**src/rtl/accel_pkg.sv**
```systemverilog
// rtl/accel_pkg.sv - shared accelerator FSM encoding and default BRAM geometry
package accel_pkg;

    typedef enum logic [1:0] {
        ST_IDLE  = 2'b00,
        ST_WRITE = 2'b01,
        ST_DONE  = 2'b10
    } acc_state_t;

    localparam int ACC_W          = 8;
    localparam int ACC_ADDR_WIDTH = 18;

endpackage

```
**src/rtl/bram_result_writer.sv**
```systemverilog
// rtl/bram_result_writer.sv - serialises a captured flat vector into consecutive BRAM words
module bram_result_writer
    import accel_pkg::*;
#(
    parameter int NUM_ELEMS  = 8,
    parameter int W          = ACC_W,
    parameter int ADDR_WIDTH = ACC_ADDR_WIDTH
) (
    input  logic                   clk,
    input  logic                   rst_n,
    input  logic                   start,
    input  logic [NUM_ELEMS*W-1:0] data_in,
    input  logic [ADDR_WIDTH-1:0]  base_addr,
    input  logic                   bram_gnt,
    output logic                   bram_en,
    output logic                   bram_wen,
    output logic [ADDR_WIDTH-1:0]  bram_addr,
    output logic [W-1:0]           bram_din,
    output logic                   busy,
    output logic                   done
);

    localparam int IDX_W = (NUM_ELEMS > 1) ? $clog2(NUM_ELEMS) : 1;
    localparam logic [IDX_W-1:0] LAST_IDX = IDX_W'(NUM_ELEMS - 1);

    acc_state_t             state;
    logic [IDX_W-1:0]       idx;
    logic [ADDR_WIDTH-1:0]  addr_reg;
    logic [NUM_ELEMS*W-1:0] shreg;

    always_ff @(posedge clk or negedge rst_n) begin
        if (!rst_n) begin
            state    <= ST_IDLE;
            idx      <= '0;
            addr_reg <= '0;
            shreg    <= '0;
            busy     <= 1'b0;
            done     <= 1'b0;
        end else begin
            case (state)
                ST_IDLE: begin
                    if (start) begin
                        shreg    <= data_in;
                        addr_reg <= base_addr;
                        idx      <= '0;
                        busy     <= 1'b1;
                        state    <= ST_WRITE;
                    end
                end
                ST_WRITE: begin
                    // Without a grant everything holds; the arbiter may stall us indefinitely.
                    if (bram_gnt) begin
                        shreg    <= shreg >> W;
                        addr_reg <= addr_reg + ADDR_WIDTH'(1);
                        idx      <= idx + IDX_W'(1);
                        if (idx == LAST_IDX) begin
                            done  <= 1'b1;
                            state <= ST_DONE;
                        end
                    end
                end
                ST_DONE: begin
                    done  <= 1'b0;
                    busy  <= 1'b0;
                    state <= ST_IDLE;
                end
                default: begin
                    done  <= 1'b0;
                    busy  <= 1'b0;
                    state <= ST_IDLE;
                end
            endcase
        end
    end

    // Enable follows the grant combinationally so a write lands on the granted edge.
    assign bram_en   = (state == ST_WRITE) && bram_gnt;
    assign bram_wen  = (state == ST_WRITE) && bram_gnt;
    assign bram_addr = addr_reg;
    assign bram_din  = shreg[W-1:0];

endmodule

```
**config.mk**
```make
export PLATFORM = ihp-sg13g2
export DESIGN_NAME = bram_result_writer
export DESIGN_NICKNAME = d
export VERILOG_FILES = /design/src/rtl/accel_pkg.sv /design/src/rtl/bram_result_writer.sv
export SDC_FILE = /design/constraint.sdc
export NUM_CORES = 1
export LEC_CHECK = 0
export BUFFER_PORTS_ARGS = -buffer_cell sg13g2_buf_2
export CAP_MARGIN = 5
export CORE_MARGIN = 30
export CORE_UTILIZATION = 45
export CTS_BUF_LIST = sg13g2_buf_4
export CTS_CLUSTER_SIZE = 4
export DETAILED_ROUTE_END_ITERATION = 12
export GPL_ROUTABILITY_DRIVEN = 0
export PLACE_DENSITY = 0.69
export SLEW_MARGIN = 20
export SYNTH_ARGS = -nofsm -noshare
export SYNTH_HDL_FRONTEND = slang
export SYNTH_SLANG_ARGS = --single-unit
```
**constraint.sdc**
```tcl
create_clock -name clk -period 1.2 [get_ports clk]
set_input_delay 0.12 -clock clk [delete_from_list [all_inputs] [get_ports clk]]
set_output_delay 0.12 -clock clk [all_outputs]
set_load 0.01 [all_outputs]
```
==> results of run 1 <==
[through the flow]
stage	TNS [ps]	utilization, %	cells	cell area, um2
after floorplan	0	-	403	8306
after global placement	0	53.95	539	9662
after detailed placement	-63.28	53.95	539	9662
after CTS	0	56.36	572	10090
after global routing	-131.0	56.85	576	10180
final	0	56.85	576	10180
[path summary, 6_finish.rpt]
path                                             endpoint  cells past startpoint  slack [ps]                startpoint
worst max-delay path            bram_addr[17]$_DFFE_PN0P_                      4          50  bram_addr[9]$_DFFE_PN0P_
worst min-delay path                shreg[58]$_DFFE_PN0P_                      3          20               data_in[58]
worst max register to register  bram_addr[17]$_DFFE_PN0P_                      4          50  bram_addr[9]$_DFFE_PN0P_
worst min register to register           busy$_DFFE_PN0P_                      2         300          busy$_DFFE_PN0P_
max in group asynchronous           shreg[54]$_DFFE_PN0P_                      3         710                     rst_n
min in group asynchronous       bram_addr[14]$_DFFE_PN0P_                      1          70                     rst_n
[final cells by class]
cell class / count / area, um2
Fill cell: 947 / 7728
Sequential cell: 89 / 4360
Multi-Input combinational cell: 255 / 3484
Timing Repair Buffer: 190 / 1954
Clock buffer: 17 / 246.8
Inverter: 18 / 97.98
Clock inverter: 7 / 38.10
[layer usage]
metal	GRT usage, %	up-vias	share of wire, %
Metal4	0.01139	3	2.0
Metal1	-	1851	-
Metal5	0	-	0.039
Metal3	10.39	78	47
Metal2	14.77	1549	51
[timing repair]
item,in CTS,in global routing
endpoints found under the hold margin,8,1
pin swaps,0,2
hold buffers,8,1
setup endpoints to repair,12,74
setup buffers,1,3
gates resized for setup,1,17
[cells by family (layout without fill, tap and decap cells)]
group,Yosys count,count (layout),share of synthesized area [%]
simple gates,87,87,10.05
compound gates,53,53,6.548
flops,89,89,52.49
mux,115,115,25.12
buf+inv,59,232,5.789
[placed cells by master, fill, tap and decap left out, types with 8 or more instances in the layout]
cell / count
buf_2: 135
buf_8: 13
a21oi_1: 9
nand3_1: 14
buf_1: 28
o21ai_1: 23
buf_4: 22
dlygate4sd3_1: 9
inv_1: 25
dfrbpq_1: 89
mux2_1: 115
a22oi_1: 13
nand2b_1: 8
nor2_1: 16
[worst reg2reg max path, stage by stage (launching register included)]
cell and delay, ps:
dfrbpq_1 230, and4_2 240, and4_2 210, nand4_1 120, a221oi_1 200
[registers in the layout, summed over array words and instances, names as in the netlist]
| signal | count |
|---|---|
| bram_addr | 18 |
| state | 2 |
| idx | 3 |
| shreg | 64 |
| done | 1 |
| busy | 1 |
[power by group through the flow]
stage / sequential [mW] / combinational (mW) / clock [mW]
finish: 6.30 / 3.86 / 1.19
global route: 6.40 / 4.20 / 1.34
CTS: 6.31 / 3.84 / 1.24
detailed placement: 6.36 / 3.78 / 0
global placement: 6.32 / 3.67 / 0
floorplan: 6.25 / 2.63 / 0
==> results.sh, run 1 <==
export IMPL_ys_top_cells_by_area="dfrbpq_1, mux2_1, o21ai_1"
export IMPL_root_buffer="buf_4"
export IMPL_seq_power_share_pct=55.5
export IMPL_tightest_slew_ps=226.6
export IMPL_seq_area_frac_synth_pct=52.49
export IMPL_worstPathMaxFanout=5
export IMPL_htree_levels=4
export IMPL_crit_buf_inv=0
export IMPL_fmax_ghz=0.8708
export IMPL_cts_sinks=89
export IMPL_holdWs_ps=19.58
export IMPL_required_ps=1340
export IMPL_placementRows=35
export IMPL_fin_crit_sh_pct=95.70
export IMPL_preCtsSetupSlack_ps=-14.09
export IMPL_setup_viol=0
export IMPL_final_layout_size_suffix_gt1_share_pct=30.90
export IMPL_violations="max-fanout violations"
export IMPL_die_w_um=195.9
export IMPL_slew_headroom_pct=90.96
export IMPL_insertion_delay_ps=290
export IMPL_metal2_length_um=9133
export IMPL_pwr_share_comb_pct=34.0
export IMPL_synthesis_nets=489
export IMPL_cts_tree="built"
export IMPL_grt_pass1_wl_um=26880
export IMPL_track_usage_pct=6.180
export IMPL_power_mw=11.34
export IMPL_yosysMostFrequentCell="mux2_1"
export IMPL_power_density_nw_per_um2=1114
export IMPL_netlist_top_cells_count="mux2_1, dfrbpq_1, o21ai_1"
export IMPL_first_pass_iters=4
export IMPL_antenna_found_initial=0
export IMPL_maxSlewViolCount=0
export IMPL_grt_pass1_vias=3728
export IMPL_dieArea_um2=38360
export IMPL_vias_per_cell=6.043
export IMPL_cpMostUsedCell="and4_2"
export IMPL_ys_types=26
export IMPL_end_kind="register"
export IMPL_area_growth_pct=22.56
export IMPL_p_leak_nw=552.9
export IMPL_fin_worst_skew_ps=5.315
export IMPL_intPower_mw=8.636
export IMPL_clkTransAtPathRegs_ps=50
export IMPL_drc=0
export IMPL_power_switching_share_pct=23.83
export IMPL_ys_warn_count=1
export IMPL_synth_area_leader_cell="dfrbpq_1"
export IMPL_grt_max_degree=17
export IMPL_drv_fanout=1
export IMPL_cp_top_family="simple AND/OR/NAND/NOR gates"
export IMPL_cp_start_kind="register"
export IMPL_synthCells=403
export IMPL_avgSynthCellArea_um2=20.61
export IMPL_synth_cell_area_um2=8306
export IMPL_ant_nets=0
export IMPL_dp_final_hpwl_um=14390
export IMPL_avgRoutedWirePerCell_um=31.00
export IMPL_power_switching_mw=2.702
export IMPL_wl_metal3_um=8366
export IMPL_cts_buffer_depth=2
export IMPL_crit_path_cell_trace="and4_2 -> and4_2 -> nand4_1 -> a221oi_1"
export IMPL_die_h_um=195.9
export IMPL_outcome="finished, violations left"
export IMPL_fin_nets=657
export IMPL_vdd_drop_max_v=0.01422
export IMPL_p_clk_share_pct=10.5
export IMPL_cp_slowest_stage_delay_ps=240
export IMPL_numCtsBuffers=17
export IMPL_synthFlopType="dfrbpq_1"
export IMPL_cap_violations=0
export IMPL_hold_viol=0
export IMPL_antenna_cells=0
export IMPL_min_period_ps=1148
export IMPL_core_um2=17910
export IMPL_drt_iter0_markers=208
export IMPL_min_path_type="in -> reg"
export IMPL_synth_seq_cells=89
export IMPL_io_pins=116
export IMPL_totalWireLength_um=17860
export IMPL_crit_path_top_delay_cell="and4_2"
export IMPL_wl_metal4_um=349
export IMPL_crit_type="reg -> reg"
export IMPL_finalWorstSetupSlack_ps=51.64
export IMPL_synth_top_area_share_pct=52.49
export IMPL_taps=0
export IMPL_port_buffers=115
export IMPL_num_vias=3481
export IMPL_initial_utilization_pct=46.38
export IMPL_arrival_ps=1280
export IMPL_grt_overflow=0
Power figures use the tool's default switching activity.
==> inputs of run 2 (changes only) <==
--- a/config.mk
+++ b/config.mk
@@ -7,6 +7,7 @@
 export LEC_CHECK = 0
 export BUFFER_PORTS_ARGS = -buffer_cell sg13g2_buf_2
 export CAP_MARGIN = 5
+export CORE_ASPECT_RATIO = 0.6
 export CORE_MARGIN = 30
 export CORE_UTILIZATION = 45
 export CTS_BUF_LIST = sg13g2_buf_4
==> run 2 against run 1 <==
  * The flow still finishes with violations (max-fanout violations)
  * First-iteration DRC count shrank 1.9%
  * Largest power group unchanged
  * Largest cell class unchanged
  * Maximum frequency shrank 0.12%
  * Combinational power is essentially flat
  * Count of clock-buffer cells in the layout is the same
  * Sequential power is essentially flat
==> results.sh, run 2 (synthesized netlist as in run 1, its figures left out) <==
export IMPL_preCtsSetupSlack_ps=18.14
export IMPL_crit_buf_inv=1
export IMPL_worstPathMaxFanout=6
export IMPL_dieArea_um2=38900
export IMPL_clkTransAtPathRegs_ps=50
export IMPL_ant_nets=0
export IMPL_regMostFlops="shreg"
export IMPL_dp_final_hpwl_um=15710
export IMPL_insertion_delay_ps=290
export IMPL_fin_cells=587
export IMPL_core_um2=17830
export IMPL_min_path_type="in -> reg"
export IMPL_outcome="finished, violations left"
export IMPL_port_buffers=115
export IMPL_cp_start_kind="register"
export IMPL_drv_fanout=1
export IMPL_vdd_drop_max_v=0.008384
export IMPL_crit_type="reg -> reg"
export IMPL_numCtsBuffers=17
export IMPL_antenna_cells=0
export IMPL_area_growth_pct=22.56
export IMPL_final_common_cell="buf_2"
export IMPL_cts_tree="built"
export IMPL_root_buffer="buf_4"
export IMPL_cp_top_family="simple AND/OR/NAND/NOR gates"
export IMPL_p_leak_nw=544.4
export IMPL_slew_headroom_pct=88.93
export IMPL_min_period_ps=1150
export IMPL_drc=0
export IMPL_violations="max-fanout violations"
export IMPL_tightest_slew_ps=277.6
export IMPL_initial_utilization_pct=46.58
export IMPL_required_ps=1350
export IMPL_cap_violations=0
export IMPL_fin_nets=668
export IMPL_fin_crit_sh_pct=95.81
export IMPL_grt_overflow=0
export IMPL_wl_metal3_um=9128
export IMPL_cts_sinks=89
export IMPL_die_w_um=235.4
export IMPL_final_cell_mix="buf_2, mux2_1, dfrbpq_1"
export IMPL_first_pass_iters=4
export IMPL_totalWireLength_um=19230
export IMPL_power_density_nw_per_um2=1117
export IMPL_fmax_ghz=0.8698
export IMPL_grt_pass1_vias=3970
export IMPL_setup_viol=0
export IMPL_avgRoutedWirePerCell_um=32.75
export IMPL_track_usage_pct=6.649
export IMPL_arrival_ps=1300
export IMPL_maxSlewViolCount=0
export IMPL_vias_per_cell=6.111
export IMPL_grt_pass1_wl_um=28470
export IMPL_antenna_found_initial=0
export IMPL_crit_path_cell_trace="mux2_1 -> buf_1 -> and4_2 -> nand4_1 -> a221oi_1"
export IMPL_die_h_um=165.2
export IMPL_metal2_length_um=9656
export IMPL_taps=0
export IMPL_end_kind="register"
export IMPL_post_route_util_pct=57.09
export IMPL_hold_viol=0
export IMPL_wl_metal4_um=414
export IMPL_num_vias=3587
export IMPL_crit_path_top_delay_cell="dfrbpq_1"
export IMPL_fin_worst_skew_ps=8.021
export IMPL_final_layout_size_suffix_gt1_share_pct=28.45
export IMPL_tns_ps=0
export IMPL_finalWorstSetupSlack_ps=50.30
export IMPL_largest_reg_flops=64
export IMPL_cts_buffer_depth=2
export IMPL_post_place_cells=549
export IMPL_grt_max_degree=17
export IMPL_placementRows=27
export IMPL_cp_slowest_stage_delay_ps=240
export IMPL_io_pins=116
export IMPL_drt_iter0_markers=204
export IMPL_htree_levels=4
==> run 2: what timing repair did <==
action | CTS | global route
pin swaps | 0 | 2
gates cloned | 0 | 0
setup buffers | 0 | 3
endpoints found under the hold margin | 10 | 1
gates resized for setup | 1 | 7
endpoints found under the setup margin | 2 | 55
hold buffers | 10 | 1
==> run 2: worst register-to-register path: cells and delay by family (launching register included) <==
family	cells	stage delay [ps]
AOI/OAI and AO/OA	1	160
and+or+nand+nor	2	320
buffers and inverters	1	130
DFF	1	240
muxes	1	160
==> run 2: final timing paths <==
| path | start | slack, ps | cells past startpoint | endpoint |
|---|---|---|---|---|
| min in group asynchronous | rst_n | 90 | 1 | idx[2]$_DFFE_PN0P_ |
| min reg2reg | busy$_DFFE_PN0P_ | 300 | 2 | busy$_DFFE_PN0P_ |
| max | state[0]$_DFFE_PN0P_ | 50 | 5 | bram_addr[17]$_DFFE_PN0P_ |
| min | base_addr[13] | 20 | 3 | bram_addr[13]$_DFFE_PN0P_ |
| max in group asynchronous | rst_n | 720 | 3 | shreg[6]$_DFFE_PN0P_ |
| max reg2reg | state[0]$_DFFE_PN0P_ | 50 | 5 | bram_addr[17]$_DFFE_PN0P_ |
==> run 2: power breakdown <==
group          switching (mW)  total [mW]  internal (mW)
registers               0.534        6.30           5.77
clock network           0.681        1.22          0.535
logic                    1.60        3.86           2.26
==> run 2: layer usage <==
layer	GRT usage (%)	up-vias	part of all wire, %
Metal5	0	-	0.13
Metal4	0.01149	2	2.2
Metal3	11.48	75	47
Metal2	15.56	1634	50
Metal1	-	1876	-
==> run 2: layout make-up <==
| type | instances | area [um2] |
|---|---|---|
| Clock buffer | 17 | 246.8 |
| Clock inverter | 7 | 38.10 |
| Fill cell | 951 | 7651 |
| Multi-Input combinational cell | 255 | 3478 |
| Timing Repair Buffer | 201 | 1960 |
| Sequential cell | 89 | 4360 |
| Inverter | 18 | 97.98 |
==> run 2: metrics by stage <==
stage	hold slack (ps)	instance area (um2)	total power, mW
4_1_cts	3.319	10120	11.41
2_1_floorplan	217.0	8306	8.884
3_5_place_dp	290.6	9671	10.18
3_3_place_gp	292.9	9671	10.04
5_1_grt	2.670	10180	11.96
6_report	22.56	10180	11.37
==> inputs of run 3 (changes only) <==
--- a/config.mk
+++ b/config.mk
@@ -5,6 +5,7 @@
 export SDC_FILE = /design/constraint.sdc
 export NUM_CORES = 1
 export LEC_CHECK = 0
+export ABC_AREA = 1
 export BUFFER_PORTS_ARGS = -buffer_cell sg13g2_buf_2
 export CAP_MARGIN = 5
 export CORE_ASPECT_RATIO = 0.6
==> run 3 against run 2 <==
  * The run ends with max-fanout violations, negative setup slack unresolved
  * Non-clock buffer count is 30 higher
  * Total power is 4.3% higher
  * Worst hold slack better by 12 ps
  * First-iteration DRC count is 13% lower
  * Clock power hardly changed
  * Area after synthesis is 1.1% lower
  * Sequential power is 1% lower
  * Die area is 0.76% lower
  * Combinational power is 13% higher
  * Critical endpoint is now bram_addr[16]$_DFFE_PN0P_
  * Largest cell class unchanged
  * Largest power group unchanged
==> results.sh, run 3 <==
export IMPL_outcome="finished, violations left"
export IMPL_violations="max-fanout violations, negative setup slack"
export IMPL_avgSynthCellArea_um2=14.34
export IMPL_cp_start_kind="register"
export IMPL_totalWireLength_um=19600
export IMPL_cap_violations=0
export IMPL_vias_per_cell=5.440
export IMPL_ant_nets=0
export IMPL_crit_path_cell_trace="nand3_1 -> nor3_2 -> nand4_1 -> buf_2 -> nor3_2 -> nand4_1 -> nor3_2 -> nand3_1 -> buf_1 -> a21oi_2 -> o21ai_1"
export IMPL_cts_tree="built"
export IMPL_die_w_um=234.4
export IMPL_synth_seq_cells=89
export IMPL_dp_final_hpwl_um=15860
export IMPL_power_density_nw_per_um2=1136
export IMPL_ys_types=22
export IMPL_synthXorXnorAreaFrac_pct=0.3534
export IMPL_ys_top_cells_by_area="dfrbpq_1, o21ai_1, a21oi_1"
export IMPL_finalWorstSetupSlack_ps=-336.8
export IMPL_core_um2=17730
export IMPL_rsz0062_at_grt="yes"
export IMPL_arrival_ps=1710
export IMPL_power_mw=11.86
export IMPL_cts_buffer_depth=2
export IMPL_cp_slowest_stage_delay_ps=190
export IMPL_synth_cell_area_um2=8216
export IMPL_cp_top_family="simple AND/OR/NAND/NOR gates"
export IMPL_drt_iter0_markers=177
export IMPL_cpMostUsedCell="nor3_2"
export IMPL_insertion_delay_ps=300
export IMPL_placementRows=27
export IMPL_wl_metal4_um=183
export IMPL_initial_utilization_pct=46.33
export IMPL_die_h_um=164.7
export IMPL_wl_metal3_um=9641
export IMPL_cts_sinks=89
export IMPL_synth_area_mux_share_pct=0
export IMPL_final_cell_mix="buf_2, inv_1, o21ai_1"
export IMPL_clkTransAtPathRegs_ps=50
export IMPL_grt_max_degree=17
export IMPL_drc=0
export IMPL_synthFlopType="dfrbpq_1"
export IMPL_antenna_found_initial=0
export IMPL_synthesis_nets=659
export IMPL_dieArea_um2=38600
export IMPL_track_usage_pct=6.837
export IMPL_ys_warn_count=1
export IMPL_synth_top_area_share_pct=53.07
export IMPL_grt_overflow=0
export IMPL_min_path_type="in -> reg"
export IMPL_largest_reg_flops=64
export IMPL_synthCells=573
export IMPL_synth_comb_area_leader="simple AND/OR/NAND/NOR gates"
export IMPL_synth_simple_gate_area_share_pct=18.51
export IMPL_synth_compound_area_share_pct=18.09
export IMPL_fin_nets=866
export IMPL_numCtsBuffers=17
export IMPL_metal2_length_um=9755
export IMPL_vdd_drop_max_v=0.01141
export IMPL_tightest_slew_ps=248.8
export IMPL_final_common_cell="buf_2"
export IMPL_tns_ps=-2053
export IMPL_io_pins=116
export IMPL_fmax_ghz=0.6507
export IMPL_htree_levels=4
export IMPL_crit_type="reg -> reg"
export IMPL_drv_fanout=1
export IMPL_preCtsSetupSlack_ps=-305.3
export IMPL_min_period_ps=1537
export IMPL_slew_headroom_pct=90.08
export IMPL_fin_crit_sh_pct=128.1
export IMPL_crit_path_top_delay_cell="dfrbpq_2"
export IMPL_seq_area_frac_synth_pct=53.07
export IMPL_taps=0
export IMPL_end_kind="register"
export IMPL_area_growth_pct=26.99
export IMPL_crit_buf_inv=2
export IMPL_post_route_util_pct=58.83
export IMPL_required_ps=1380
export IMPL_synth_area_leader_cell="dfrbpq_1"
export IMPL_avgRoutedWirePerCell_um=24.71
export IMPL_grt_pass1_vias=4582
export IMPL_port_buffers=115
export IMPL_hold_viol=0
export IMPL_netlist_top_cells_count="dfrbpq_1, o21ai_1, inv_1, nand2_1, a21oi_1"
export IMPL_yosysMostFrequentCell="dfrbpq_1"
export IMPL_setup_viol=9
export IMPL_rrSetupSlack_ps=-340
export IMPL_regMostFlops="shreg"
export IMPL_grt_pass1_wl_um=29740
export IMPL_worstPathMaxFanout=5
export IMPL_root_buffer="buf_4"
export IMPL_final_layout_size_suffix_gt1_share_pct=22.95
export IMPL_num_vias=4314
export IMPL_antenna_cells=0
export IMPL_maxSlewViolCount=0
export IMPL_p_leak_nw=514.4
export IMPL_fin_worst_skew_ps=11.24
export IMPL_first_pass_iters=4
run 3: per-stage QoR:
stage               hold slack [ps]  area, um2  instances
floorplan                     217.0       8243        573
CTS                           4.265      10240        786
global route                  20.10      10430        793
finish                        34.41      10430        793
detailed placement            292.8       9745        742
global placement              280.4       9745        742
run 3: path summary, 6_finish.rpt:
kind,start,to,cells after the start
max in group asynchronous,rst_n,bram_addr[1]$_DFFE_PN0P_,3
worst max register to register,bram_addr[2]$_DFFE_PN0P_,bram_addr[16]$_DFFE_PN0P_,11
worst max-delay path,bram_addr[2]$_DFFE_PN0P_,bram_addr[16]$_DFFE_PN0P_,11
min in group asynchronous,rst_n,bram_addr[11]$_DFFE_PN0P_,1
worst min-delay path,base_addr[8],bram_addr[8]$_DFFE_PN0P_,3
worst min register to register,done$_DFFE_PN0P_,done$_DFFE_PN0P_,2
run 3: timing repair:
item,in CTS,in global routing
hold buffers,8,3
setup buffers,4,5
endpoints found under the hold margin,8,3
pin swaps,2,8
endpoints found under the setup margin,13,69
gates resized for setup,3,20
run 3: tightest hold or removal path: stages:
cell     delay, ps
buf_2           60
a21oi_1         70
o21ai_1         50
run 3: power by group:
| group | internal (mW) | switching, mW |
|---|---|---|
| combinational | 1.81 | 2.56 |
| clock | 0.555 | 0.686 |
| sequential | 5.91 | 0.330 |
run 3: logic make-up after synthesis:
group,after synthesis
buf+inv,125
compound gates,163
flops,89
simple gates,194
xor+xnor,2
run 3: layout make-up:
type / count / area (um2)
flip-flops and latches: 89 / 4365
fillers: 995 / 7301
repair buffers: 231 / 2212
clock inverters: 15 / 81.65
multi-input cells: 359 / 3074
clock buffers: 17 / 246.8
inverters: 82 / 453.6
run 3: metal layers:
metal / GRT usage [%] / part of all wire [%] / up-vias
Metal2: 15.31 / 50 / 1951
Metal3: 12.32 / 49 / 44
Metal4: 0 / 0.93 / 2
Metal5: 0 / 0.087 / -
Metal1: - / - / 2317
